**config.mk**
```make
export PLATFORM = ihp-sg13g2
export DESIGN_NAME = dmem_arbiter
export DESIGN_NICKNAME = d
export VERILOG_FILES = /design/src/rtl/dmem_arbiter_pkg.sv /design/src/rtl/dmem_arbiter.sv
export SDC_FILE = /design/constraint.sdc
export NUM_CORES = 1
export LEC_CHECK = 0
export ABC_CLOCK_PERIOD_IN_PS = 3200
export BUFFER_PORTS_ARGS = -buffer_cell sg13g2_buf_4
export CORE_MARGIN = 20
export CORE_UTILIZATION = 40
export CTS_BUF_LIST = sg13g2_buf_16
export DETAILED_ROUTE_END_ITERATION = 6
export PLACE_DENSITY = 0.8
export SYNTH_ARGS = -nofsm -noshare
export SYNTH_HDL_FRONTEND = slang
export SYNTH_SLANG_ARGS = --single-unit
```
**constraint.sdc**
```tcl
create_clock -name clk -period 3.2 [get_ports clk]
set_input_delay 0.16 -clock clk [delete_from_list [all_inputs] [get_ports clk]]
set_output_delay 0.16 -clock clk [all_outputs]
set_load 0.02 [all_outputs]
```
**src/rtl/dmem_arbiter_pkg.sv**
```systemverilog
// Shared constants for the data-memory arbiter: master indices and the
// default burst limit.
package dmem_arbiter_pkg;

    // Master indices as stored in the "last granted" register
    localparam logic M_CPU = 1'b0;
    localparam logic M_PM  = 1'b1;

    // Default number of back-to-back grants to one master under contention
    localparam int MAX_BURST_DEFAULT = 4;

    // A zero byte-write mask marks a read access
    function automatic logic is_read(input logic [3:0] we);
        return (we == 4'h0);
    endfunction

endpackage

```
**src/rtl/dmem_arbiter.sv**
```systemverilog
// Two-master data-memory arbiter. Master 0 is the CPU load/store path and
// master 1 is the pattern-matching peripheral. Grant is combinational from
// the requests and the registered (last, cnt) state. Read data returns one
// cycle after the grant through per-master response registers.
module dmem_arbiter
    import dmem_arbiter_pkg::*;
#(
    parameter int MAX_BURST = MAX_BURST_DEFAULT
) (
    input  logic        clk,
    input  logic        reset,

    input  logic        m0_req,
    input  logic [31:0] m0_addr,
    input  logic [31:0] m0_wdata,
    input  logic [3:0]  m0_we,
    output logic        m0_gnt,
    output logic [31:0] m0_rdata,
    output logic        m0_rvalid,

    input  logic        m1_req,
    input  logic [31:0] m1_addr,
    input  logic [31:0] m1_wdata,
    input  logic [3:0]  m1_we,
    output logic        m1_gnt,
    output logic [31:0] m1_rdata,
    output logic        m1_rvalid,

    output logic [31:0] daddr,
    output logic [31:0] dwdata,
    output logic [3:0]  dwe,
    input  logic [31:0] drdata
);

    localparam logic [3:0] BURST_LIM = 4'(MAX_BURST);

    logic        last_r;
    logic [3:0]  cnt_r;
    logic        gnt0_s;
    logic        gnt1_s;
    logic        rvalid0_r;
    logic        rvalid1_r;
    logic [31:0] rdata0_r;
    logic [31:0] rdata1_r;

    // Grant selection: single requester wins; on a tie the last master keeps
    // the port until its burst budget is spent, then the other takes over.
    always_comb begin
        gnt0_s = 1'b0;
        gnt1_s = 1'b0;
        if (reset) begin
            gnt0_s = 1'b0;
            gnt1_s = 1'b0;
        end else if (m0_req && m1_req) begin
            if (cnt_r < BURST_LIM) begin
                gnt0_s = (last_r == M_CPU);
                gnt1_s = (last_r == M_PM);
            end else begin
                gnt0_s = (last_r != M_CPU);
                gnt1_s = (last_r != M_PM);
            end
        end else if (m0_req) begin
            gnt0_s = 1'b1;
        end else if (m1_req) begin
            gnt1_s = 1'b1;
        end else begin
            gnt0_s = 1'b0;
            gnt1_s = 1'b0;
        end
    end

    // Memory-side mux; with no grant everything is forced to zero so no
    // stray write can reach the memory.
    always_comb begin
        daddr  = 32'h0000_0000;
        dwdata = 32'h0000_0000;
        dwe    = 4'h0;
        case ({gnt1_s, gnt0_s})
            2'b01: begin
                daddr  = m0_addr;
                dwdata = m0_wdata;
                dwe    = m0_we;
            end
            2'b10: begin
                daddr  = m1_addr;
                dwdata = m1_wdata;
                dwe    = m1_we;
            end
            default: begin
                daddr  = 32'h0000_0000;
                dwdata = 32'h0000_0000;
                dwe    = 4'h0;
            end
        endcase
    end

    // Arbitration state: count consecutive grants to the last master; an
    // idle cycle restarts the count so the next tie begins a fresh burst.
    always_ff @(posedge clk) begin
        if (reset) begin
            last_r <= M_CPU;
            cnt_r  <= 4'd0;
        end else if (gnt0_s || gnt1_s) begin
            if (gnt1_s == last_r) begin
                if (cnt_r < BURST_LIM) begin
                    cnt_r <= cnt_r + 4'd1;
                end else begin
                    cnt_r <= cnt_r;
                end
            end else begin
                last_r <= gnt1_s;
                cnt_r  <= 4'd1;
            end
        end else begin
            cnt_r <= 4'd0;
        end
    end

    // Read response registers: capture memory data on a granted read and
    // pulse rvalid for one cycle; rdata holds until that master's next read.
    always_ff @(posedge clk) begin
        if (reset) begin
            rvalid0_r <= 1'b0;
            rvalid1_r <= 1'b0;
            rdata0_r  <= 32'h0000_0000;
            rdata1_r  <= 32'h0000_0000;
        end else begin
            rvalid0_r <= gnt0_s && is_read(m0_we);
            rvalid1_r <= gnt1_s && is_read(m1_we);
            if (gnt0_s && is_read(m0_we)) begin
                rdata0_r <= drdata;
            end else begin
                rdata0_r <= rdata0_r;
            end
            if (gnt1_s && is_read(m1_we)) begin
                rdata1_r <= drdata;
            end else begin
                rdata1_r <= rdata1_r;
            end
        end
    end

    assign m0_gnt    = gnt0_s;
    assign m1_gnt    = gnt1_s;
    assign m0_rvalid = rvalid0_r;
    assign m1_rvalid = rvalid1_r;
    assign m0_rdata  = rdata0_r;
    assign m1_rdata  = rdata1_r;

endmodule

```
* Word level (Yosys, flattened, before mapping)
Cells that the tools add are included.
Cells by class: add/subtract/negate cells 1, magnitude comparators 1, eq/ne operators 4, mux-type cells 14, bitwise operators 3, reductions and logical operators 9
Operator list (count):
- $pmux W32 S2 | 2
- $mux W1 | 11
- $logic_not A4 Y1 | 2
- $pmux W4 S2 | 1
- $add A4 B1 Y4 const B | 1
- $lt A4 B3 Y1 const B | 1
- $logic_and A1 B1 Y1 | 3
- $not A1 Y1 | 3
- $reduce_or A3 Y1 | 1
- $eq A2 B1 Y1 const B | 1
- $eq A2 B2 Y1 const B | 1
- $ne A2 B1 Y1 const B | 1
- $reduce_and A2 Y1 | 1
- $reduce_or A2 Y1 | 1
- $eq A1 B1 Y1 | 1
- $logic_or A1 B1 Y1 | 1
Word-level totals: flip-flop bits (word level) 71, bits of input ports 172, output and inout port bits 136, word-level logic and storage cells 39

* Logic depth before layout (Yosys ltp)
Gate-level depths: netlist of run 1.
depth after elaboration 7, gate-level depth with buffers 8, depth with buffers taken out 4

* Least setup slack after synthesis of run 1
No wires, ideal clock.
path kind register -> output, start reg cnt_r[3], end out daddr[20], arrival time 0.951 ns, data required time 3.040 ns, setup slack 2.089 ns, cell stages (with the launch flop) 8, path buffers 3, cells stage by stage dfrbpq_1 nor2_2 xnor2_1 a21o_1 buf_2 buf_8 buf_8 o21ai_1
On the way: cells in the longest elaborated chain, start to end 6, elaborated cells on any way between the ends 10, those cells by class order compare (1); eq/ne (2); mux (7)
Ends and longest elaborated chain:
- start: declaration | line dmem_arbiter.sv:38 | logic [3:0] cnt_r;
- start signal: assignment | line dmem_arbiter.sv:106 | cnt_r <= cnt_r + 4'd1;
- start signal: assignment | line dmem_arbiter.sv:108 | cnt_r <= cnt_r;
- $lt A4 B3 Y1 * | line dmem_arbiter.sv:55 | if (cnt_r < BURST_LIM) begin
- $mux W1 | line dmem_arbiter.sv:55
- $mux W1 | line dmem_arbiter.sv:54 | end else if (m0_req && m1_req) begin
- $mux W1 | line dmem_arbiter.sv:51 | if (reset) begin
- $eq A2 B2 Y1 or $eq A2 B1 Y1 (tied branches) | line dmem_arbiter.sv:78 | case ({gnt1_s, gnt0_s})
- $pmux W32 S2 * | line dmem_arbiter.sv:78
- end: declaration | line dmem_arbiter.sv:29 | output logic [31:0] daddr,
Mark *: on every way between the ends. The rest lies on a longest branch, timed or not.

* Worst setup path in the final report of run 1
start reg last_r, end out dwdata[21]
On the way: cells in the longest elaborated chain, start to end 6, elaborated cells on any way between the ends 10, those cells by class eq/ne (2); mux (7); bitwise (1)
Ends and longest elaborated chain:
- start: declaration | line dmem_arbiter.sv:37 | logic last_r;
- start signal: assignment | line dmem_arbiter.sv:111 | last_r <= gnt1_s;
- $not A1 Y1 | line dmem_arbiter.sv:56, dmem_arbiter.sv:60
- $mux W1 | line dmem_arbiter.sv:55
- $mux W1 | line dmem_arbiter.sv:54
- $mux W1 | line dmem_arbiter.sv:51
- $eq A2 B2 Y1 or $eq A2 B1 Y1 (tied branches) | line dmem_arbiter.sv:78
- $pmux W32 S2 * | line dmem_arbiter.sv:78
- end: declaration | line dmem_arbiter.sv:30 | output logic [31:0] dwdata,
Marks and branches as above.

==> metrics.csv, run 1 <==
stage,metric,value,unit
sta,drv_fanout,1,
synth,synth_top_area_share,44.7,%
synth,synth_area_leaders,"dfrbpq_1, mux2_1, o21ai_1",
place,gp_congestion,0.618,
place,hpwl,23400,um
place,postPlaceCellArea,12500,sq um
clock_network,cts_tree,done,
clock_network,ctsHoldBuffers,0,
synth,synthCells,485,
critical_path,critical_path_required,3.04,ns
clock_network,root_buffer,buf_16,
sta,max_freq,463,MHz
power,p_per_area,199,nW/um^2
status,violations,fanout limit,
routing,num_vias,4605,
routing,antenna_left,0,
routing,vias_per_cell,5.15,
flow_run,drv_cap,0,
sta,setup_violations,0,
floorplan,taps,0,
power,p_leak,491,nW
cells_and_area,layout-drive-gt1-share,36.5,%
floorplan,initial_core_util,41.1,%
cells_and_area,final_nets,1060,
cells_and_area,area_growth,71.7,%
sta,rsz0062_at_grt,no,
floorplan,core.rowCount,36,
synth,synth_cell_type_count,26,
floorplan,die_y,179,um
power,swShare,17.8,%
power,seqPwrFrac,45.9,%
grt,grt.overflow.total,0,
critical_path,path_class,reg2out,
critical_path,r2r_start,last_r,
synth,avgSynthCellArea,16.0,sq um
floorplan,design.core.area,18900,sq um
routing,routed_wl,26400,um
critical_path,cp-end-kind,output pin,
clock_network,cts_setup_buffers,0,
clock_network,clock_latency,0.21,ns
synth,synth.yosys.seq_area_share,44.7,%
synth,ys.warnings.count,1,
sta,hold_ws,0.110,ns
grt,grt_pass1_vias,4693,
synth,synthFlopType,dfrbpq_1,
routing,routedWlPerCell,29.4,um
cells_and_area,fin_area,13400,sq um
clock_network,cts_sinks,71,
grt,grt_antenna_before_repair,0,
cells_and_area,utilization,70.5,%
sta,fin_crit,2.16,ns
routing,post-route-drc-count,0,
routing,drt-pass1-iter-count,5,
hold_path,hold_path_class,in2reg,
sta,maxSlewViolCount,0,
clock_network,cts_inserted_buffers,17,
clock_network,cts_resized,0,
floorplan,ioPinCount,308,
sta,maxSlewHeadroom,80.1,%
power,p_int,0.00219,W
power,comb_power_share,13.7,%
clock_network,cts_max_level,4,
status,outcome,"complete, but fails checks",
grt,grt_pass1_wl,37200,um
synth,synthTopCellsByCount,"inv_1, o21ai_1, dfrbpq_1, nand3_1, nor2b_1",
power,peakVddDrop,2.84,mV
routing,drt_iter0_drc,281,
power,power.net_switching,0.000473,W
grt,grt_max_degree,17,
place,placement.io_buffers,307,
sta,period_share,67.5,%
synth,synth_seq_cells,71,
synth,yosysTopAreaCell,dfrbpq_1,
sta,final.setup_skew,0.00779,ns
clock_network,clkTransAtPathRegs,0.02,ns
synth,netlist_area,7780,sq um
critical_path,crit_fanout,8,
critical_path,start_kind,flop,
sta,tns,0,ns
floorplan,fp.dieArea,32200,sq um
critical_path,arrival,2.00,ns
clock_network,clock_path_buffers,2,
sta,worstMarginPinSlew,0.500,ns
cells_and_area,diodes,0,
hold_path,worstHoldStart,reset,
floorplan,die_x,179,um
power,pwr-share-clk,40.4,%
critical_path,startpoint,last_r,
sta,hold_viol_final,0,
grt,track_usage,10.6,%
## layer usage
layer	track usage, %	share of wire [%]	up-vias	routed length [um]
Metal1	-	-	2395	-
Metal2	24.1	44	2095	11700
Metal3	18.6	53	107	13900
Metal4	0.128	2.5	8	651
Metal5	0.134	0.49	-	128
## final cells by class
type	count	area [sq um]
Tie cell	71	515
Multi-Input combinational cell	298	3330
Fill cell	839	5590
Clock buffer	17	771
Clock inverter	9	49.0
Timing Repair Buffer	357	4820
Inverter	72	392
Sequential cell	71	3480
## final timing paths
path | endpoint | slack (ns) | cells past startpoint
setup / recovery | dwdata[21] | 1.04 | 9
hold reg to reg | cnt_r[3] | 0.31 | 1
setup reg to reg | m1_rdata[21] | 1.31 | 7
hold / removal | last_r | 0.11 | 2
## power by group through the flow
stage / Combinational, W / Clock [W] / Sequential, W
floorplan: 0.000138 / 0 / 0.00123
global placement: 0.000354 / 0 / 0.00123
detailed placement: 0.000361 / 0 / 0.00123
CTS: 0.000362 / 0.00109 / 0.00122
global route: 0.000389 / 0.00112 / 0.00122
finish: 0.000364 / 0.00107 / 0.00122
## state kept, by name, summed over array words and instances (netlist names)
name,flops
m1_rdata,32
m1_rvalid,1
cnt_r,4
last_r,1
m0_rvalid,1
m0_rdata,32
## cell families after synthesis
group | count (synthesis) | share of synthesized area (%)
other cells | 1 | 0.0933
xor+xnor | 2 | 0.373
flops | 71 | 44.7
simple gates | 153 | 18.0
buf+inv | 115 | 12.4
compound gates | 78 | 9.24
mux | 65 | 15.2
## critical path, stage by stage, from the launching register on
cell and delay [ns]:
dfrbpq_1 0.20, buf_1 0.16, xnor2_1 0.16, a21o_1 0.21, buf_1 0.21, buf_1 0.23, buf_1 0.21, buf_1 0.21
o21ai_1 0.10, buf_4 0.10
## placed cells by master, fill, tap and decap left out, drive strengths merged
cell / Yosys / layout
o21ai: 72 / 72
buf: 43 / 374
inv: 72 / 81
or2: 1 / 1
nand3: 68 / 68
a21o: 1 / 1
and3: 1 / 1
mux2: 65 / 65
and2: 3 / 3
nor2b: 66 / 66
a221oi: 1 / 1
xnor2: 2 / 2
nor2: 3 / 3
nand2b: 4 / 4
nor4: 5 / 5
tiehi: 1 / 71
a21oi: 3 / 3
dfrbpq: 71 / 71
nand2: 2 / 2
a22oi: 1 / 1
## through the flow
step	total power [W]	setup WS, ns	instances
2_1_floorplan	0.00137	2.09	555
3_3_place_gp	0.00158	1.37	869
3_5_place_dp	0.00159	1.29	869
4_1_cts	0.00267	1.04	895
5_1_grt	0.00273	0.873	895
6_report	0.00266	1.04	895
Power figures use the tool's default switching activity.
==> run 2, diff against run 1 <==
--- a/config.mk
+++ b/config.mk
@@ -5,13 +5,13 @@
 export SDC_FILE = /design/constraint.sdc
 export NUM_CORES = 1
 export LEC_CHECK = 0
-export ABC_CLOCK_PERIOD_IN_PS = 3200
+export ABC_CLOCK_PERIOD_IN_PS = 1900
 export BUFFER_PORTS_ARGS = -buffer_cell sg13g2_buf_4
 export CORE_MARGIN = 20
 export CORE_UTILIZATION = 40
 export CTS_BUF_LIST = sg13g2_buf_16
 export DETAILED_ROUTE_END_ITERATION = 6
-export PLACE_DENSITY = 0.8
+export PLACE_DENSITY = 0.83
 export SYNTH_ARGS = -nofsm -noshare
 export SYNTH_HDL_FRONTEND = slang
 export SYNTH_SLANG_ARGS = --single-unit
==> constraint.sdc (replaced) <==
create_clock -name clk -period 1.9 [get_ports clk]
set_input_delay 0.095 -clock clk [delete_from_list [all_inputs] [get_ports clk]]
set_output_delay 0.095 -clock clk [all_outputs]
set_load 0.02 [all_outputs]
==> metrics.csv, run 2 (same netlist as run 1, synthesis figures left out) <==
stage,metric,value,unit,change
clock_network,clkTransAtPathRegs,0.02,ns,about the same
floorplan,core.rowCount,36,,unchanged
sta,setup_violations,0,,unchanged
floorplan,ioPinCount,308,,unchanged
sta,hold_viol_final,0,,unchanged
routing,drt_iter0_drc,278,,-1.1%
cells_and_area,diodes,0,,unchanged
sta,hold_ws,0.0797,ns,-0.0307 ns
floorplan,design.core.area,18900,sq um,unchanged
clock_network,cts_inserted_buffers,17,,unchanged
critical_path,r2r_start,cnt_r[3],,
grt,grt_max_degree,17,,unchanged
hold_path,worstHoldStart,drdata[15],,
critical_path,path_class,reg2out,,
sta,drv_fanout,1,,unchanged
clock_network,root_buffer,buf_16,,
place,hpwl,22500,um,-3.9%
critical_path,cp-end-kind,output pin,,
hold_path,hold_path_class,in2reg,,
grt,track_usage,10.2,%,-0.37 points
routing,antenna_left,0,,unchanged
critical_path,arrival,1.60,ns,-0.40 ns
sta,postLayoutSetupSlackWorst,0.206,ns,-0.834 ns
status,outcome,"complete, but fails checks",,
power,p_per_area,334,nW/um^2,+68%
clock_network,cts_setup_buffers,0,,unchanged
place,gp_congestion,0.578,,-6.6%
floorplan,fp.dieArea,32200,sq um,unchanged
sta,fin_crit,1.69,ns,
clock_network,clock_path_buffers,2,,unchanged
clock_network,ctsHoldBuffers,0,,unchanged
hold_path,hold_path_end,m0_rdata[15],,
grt,grt_pass1_vias,4787,,+2.0%
place,placement.io_buffers,307,,unchanged
place,dp_slack,0.411,ns,-0.882 ns
routing,vias_per_cell,5.03,,-2.3%
clock_network,clock_latency,0.21,ns,about the same
sta,rsz0062_at_grt,no,,
status,violations,fanout limit,,
routing,post-route-drc-count,0,,unchanged
clock_network,cts_sinks,71,,unchanged
cells_and_area,fin_area,13400,sq um,+0.43%
sta,maxSlewViolCount,0,,unchanged
floorplan,die_x,179,um,unchanged
flow_run,drv_cap,0,,unchanged
power,peakVddDrop,6.50,mV,+130%
routing,routedWlPerCell,28.0,um,-5.0%
floorplan,taps,0,,unchanged
routing,routed_wl,25200,um,-4.2%
cells_and_area,area_growth,72.4,%,
grt,grt_pass1_wl,36400,um,-2.2%
grt,grt.overflow.total,0,,unchanged
clock_network,cts_tree,done,,
cells_and_area,final_nets,1067,,+0.66%
grt,grt_antenna_before_repair,0,,unchanged
sta,max_freq,590,MHz,
cells_and_area,layout-drive-gt1-share,36.7,%,+0.16 points
sta,maxSlewHeadroom,87.8,%,+7.7 points
cells_and_area,final_cell_mix,"buf_4, inv_1, o21ai_1, dfrbpq_1, tiehi",,
critical_path,crit_fanout,8,,unchanged
hold_path,hold_path_depth,2,,unchanged
critical_path,start_kind,flop,,
floorplan,initial_core_util,41.1,%,unchanged
critical_path,worstReg2RegEnd,m1_rdata[17],,
routing,drt-pass1-iter-count,4,,-1
clock_network,cts_resized,0,,unchanged
place,postPlaceCellArea,12600,sq um,+0.46%
floorplan,die_y,179,um,unchanged
sta,final.setup_skew,0.00392,ns,-0.00387 ns
critical_path,critical_path_required,1.80,ns,-1.24 ns
sta,tns,0,ns,unchanged
cells_and_area,final_common_cell,buf_4,,
critical_path,r2r_cells,5,,-2
clock_network,cts_max_level,4,,unchanged
critical_path,reg2reg_slack,0.52,ns,-0.79 ns
sta,worstMarginPinSlew,0.306,ns,-0.194 ns
routing,num_vias,4533,,-1.6%
cells_and_area,nFillCells,877,,+4.5%
sta,period_share,89.2,%,
power,p_leak,481,nW,-2.2%
-- run 2: how the worst max path moves through the flow --
stage                   from          end  slack (ns)  cells past startpoint
floorplan             last_r  m1_rdata[0]        0.81                      8
global placement    cnt_r[3]    dwdata[3]        0.51                      8
detailed placement  cnt_r[3]    dwdata[7]        0.41                      8
CTS                 cnt_r[3]    dwdata[7]        0.18                      8
global route        cnt_r[3]    dwdata[7]        0.03                      8
finish              cnt_r[3]    dwdata[3]        0.21                      8
-- run 2: layout make-up --
class | count | area, sq um | share of cell area, %
Tie cell | 71 | 515 | 3.84
Sequential cell | 71 | 3480 | 25.9
Clock buffer | 17 | 771 | 5.75
Clock inverter | 9 | 49.0 | 0.365
Inverter | 72 | 392 | 2.92
Multi-Input combinational cell | 298 | 3330 | 24.8
Timing Repair Buffer | 364 | 4880 | 36.4
-- run 2: per-stage QoR --
stage               instances  util (%)  power [W]
finish                    902      70.8    0.00448
global route              902      70.8    0.00460
CTS                       902      70.8    0.00450
detailed placement        876      66.5    0.00268
global placement          876      66.5    0.00266
floorplan                 555         -    0.00231
-- run 2: per-layer routing --
layer   up-vias  part of all wire (%)  wire, um  GRT usage, %
Metal1     2408                     -         -             -
Metal2     2038                    49     12400          24.6
Metal3       87                    49     12300          17.0
Metal4        0                   2.4       606         0.171
Metal5        -                     0         0             0
-- run 2: worst max-delay path, cell delays in order, from the launching register on --
cell and delay [ns]:
dfrbpq_1 0.20, nor2_2 0.13, mux2_1 0.18, buf_1 0.17
buf_1 0.19, buf_1 0.19, nand3_1 0.11, o21ai_1 0.07
buf_4 0.14
-- run 2: report_power, final --
group | internal [W] | total (W) | switching [W]
Combinational | 0.000330 | 0.000607 | 0.000276
Sequential | 0.00205 | 0.00206 | 0.00000775
Clock | 0.00130 | 0.00181 | 0.000511
Total | 0.00368 | 0.00448 | 0.000795
==> run 3, diff against run 2 <==
--- a/config.mk
+++ b/config.mk
@@ -12,6 +12,7 @@
 export CTS_BUF_LIST = sg13g2_buf_16
 export DETAILED_ROUTE_END_ITERATION = 6
 export PLACE_DENSITY = 0.83
+export RECOVER_POWER = 100
 export SYNTH_ARGS = -nofsm -noshare
 export SYNTH_HDL_FRONTEND = slang
 export SYNTH_SLANG_ARGS = --single-unit
==> metrics.csv, run 3 (same netlist as run 1, synthesis figures left out) <==
stage,metric,value,unit,change
sta,tns,0,ns,unchanged
clock_network,root_buffer,buf_16,,
critical_path,r2r_cells,7,,+2
clock_network,cts_resized,0,,unchanged
power,seqPwrFrac,46.7,%,+0.7 points
cells_and_area,nFillCells,981,,+12%
cells_and_area,seqCellArea,3480,sq um,unchanged
critical_path,cp-end-kind,output pin,,
clock_network,cts_setup_buffers,0,,unchanged
clock_network,clock_path_buffers,2,,unchanged
critical_path,path_common_cell,buf_1,,
clock_network,clock_latency,0.21,ns,about the same
clock_network,cts_sinks,71,,unchanged
critical_path,arrival,1.61,ns,about the same
sta,final.setup_skew,0.00408,ns,+0.000162 ns
flow_run,drv_cap,0,,unchanged
floorplan,core.rowCount,36,,unchanged
routing,routedWlPerCell,28.1,um,+0.27%
clock_network,ctsHoldBuffers,0,,unchanged
hold_path,hold_path_class,in2reg,,
sta,setup_violations,0,,unchanged
sta,rsz0062_at_grt,no,,
sta,hold_viol_final,0,,unchanged
grt,grt_pass1_vias,4787,,unchanged
clock_network,cts_inserted_buffers,17,,unchanged
grt,track_usage,10.2,%,unchanged
status,violations,fanout limit,,
routing,drt_iter0_drc,257,,-7.6%
hold_path,hold_path_depth,2,,unchanged
cells_and_area,final_common_cell,buf_1,,
routing,post-route-drc-count,0,,unchanged
critical_path,critPathMaxStageDelay,0.20,ns,about the same
clock_network,clkTransAtPathRegs,0.02,ns,about the same
grt,use_metal2,24.6,%,unchanged
place,dp_slack,0.411,ns,unchanged
routing,num_vias,4512,,-0.46%
floorplan,design.core.area,18900,sq um,unchanged
sta,max_freq,586,MHz,-0.76%
grt,grt_antenna_before_repair,0,,unchanged
floorplan,ioPinCount,308,,unchanged
sta,drv_fanout,1,,unchanged
sta,postLayoutSetupSlackWorst,0.193,ns,-0.0130 ns
cells_and_area,multi_input_area,3330,sq um,unchanged
power,swShare,17.9,%,+0.19 points
cells_and_area,final_cell_mix,"buf_1, buf_4, inv_1, o21ai_1",,
sta,worstMarginPinSlew,0.306,ns,+0.0000763 ns
routing,antenna_left,0,,unchanged
floorplan,die_x,179,um,unchanged
status,outcome,"complete, but fails checks",,
cells_and_area,area_growth,59.6,%,
power,p_per_area,355,nW/um^2,+6.3%
floorplan,die_y,179,um,unchanged
grt,grt_pass1_wl,36400,um,unchanged
grt,grt.overflow.total,0,,unchanged
power,comb_power_share,12.1,%,-1.4 points
power,pwr-share-clk,41.2,%,+0.7 points
critical_path,start_kind,flop,,
floorplan,initial_core_util,41.1,%,unchanged
clock_network,cts_tree,done,,
floorplan,fp.dieArea,32200,sq um,unchanged
grt,grt_use_metal3,17.0,%,unchanged
place,postPlaceCellArea,12600,sq um,unchanged
place,gp_congestion,0.578,,unchanged
critical_path,crit_chain,nor2_2 -> mux2_1 -> buf_1 -> buf_1 -> buf_1 -> nand3_1 -> o21ai_1 -> buf_1,,
cells_and_area,final_nets,1067,,unchanged
power,p_leak,505,nW,+5.2%
power,report.power.total,0.00441,W,-1.6%
grt,grt_max_degree,17,,unchanged
sta,maxSlewHeadroom,87.8,%,about the same
sta,period_share,89.9,%,+0.68 points
clock_network,cts_max_level,4,,unchanged
critical_path,path_class,reg2out,,
grt,top_usage_layer,Metal2,,
critical_path,critical_path_required,1.80,ns,about the same
cells_and_area,fin_area,12400,sq um,-7.5%
power,peakVddDrop,6.23,mV,-4.3%
sta,fin_crit,1.71,ns,+0.0130 ns
place,hpwl,22500,um,unchanged
sta,maxSlewViolCount,0,,unchanged
place,placement.io_buffers,307,,unchanged
critical_path,crit_fanout,8,,unchanged
routing,routed_wl,25300,um,+0.27%
routing,vias_per_cell,5.00,,-0.46%
cells_and_area,diodes,0,,unchanged
floorplan,taps,0,,unchanged
grt,use_metal4,0.171,%,unchanged
critical_path,crit_path_top_delay_cell,dfrbpq_1,,
power,power.net_switching,0.000791,W,-0.60%
routing,drt-pass1-iter-count,4,,unchanged
power,p_int,0.00361,W,-1.8%
cells_and_area,layout-drive-gt1-share,21.1,%,-16 points
[run 3: changes by cell type in the layout (fill, tap and decap cells not counted)]
cell,previous run,this run
buf_1,52,193
buf_4,307,170
buf_2,5,1
[run 3: layout make-up]
type | count | share of cell area, %
repair buffers | 364 | 31.2
flip-flops and latches | 71 | 28.0
multi-input cells | 298 | 26.8
clock buffers | 17 | 6.21
tie cells | 71 | 4.15
inverters | 72 | 3.16
clock inverters | 9 | 0.395
[run 3: final timing paths]
kind	startpoint	end	slack [ns]
max	cnt_r[3]	dwdata[7]	0.19
min	drdata[15]	m0_rdata[15]	0.08
max reg2reg	cnt_r[3]	m0_rdata[17]	0.47
min reg2reg	cnt_r[1]	cnt_r[2]	0.32
[run 3: worst max-delay path, delay by kind of cell (launching register included)]
kind	cells	cell delay, ns
AND/OR/NAND/NOR	2	0.25
multiplexers	1	0.18
AO/OA/AOI/OAI	1	0.07
buffers and inverters	4	0.71
flip-flops	1	0.20
[run 3: layer usage]
| metal | part of all wire, % | routed length [um] | vias to the layer above |
|---|---|---|---|
| Metal3 | 49 | 12400 | 91 |
| Metal5 | 0 | 0 | - |
| Metal1 | - | - | 2405 |
| Metal2 | 49 | 12300 | 2016 |
| Metal4 | 2.5 | 637 | 0 |
[run 3: power by group through the flow]
stage	sequential [W]	clock [W]	combinational [W]
6_report	0.00206	0.00181	0.000534
4_1_cts	0.00206	0.00184	0.000606
5_1_grt	0.00206	0.00189	0.000577
3_5_place_dp	0.00207	0	0.000603
2_1_floorplan	0.00208	0	0.000232
3_3_place_gp	0.00207	0	0.000590
[run 3: per-stage QoR]
stage,utilization (%),std cells,hold slack (ns)
final,65.5,902,0.0796
after CTS,70.8,902,0.0598
after global placement,66.5,876,0.292
after global routing,65.5,902,0.0585
after detailed placement,66.5,876,0.293
after floorplan,-,555,0.224
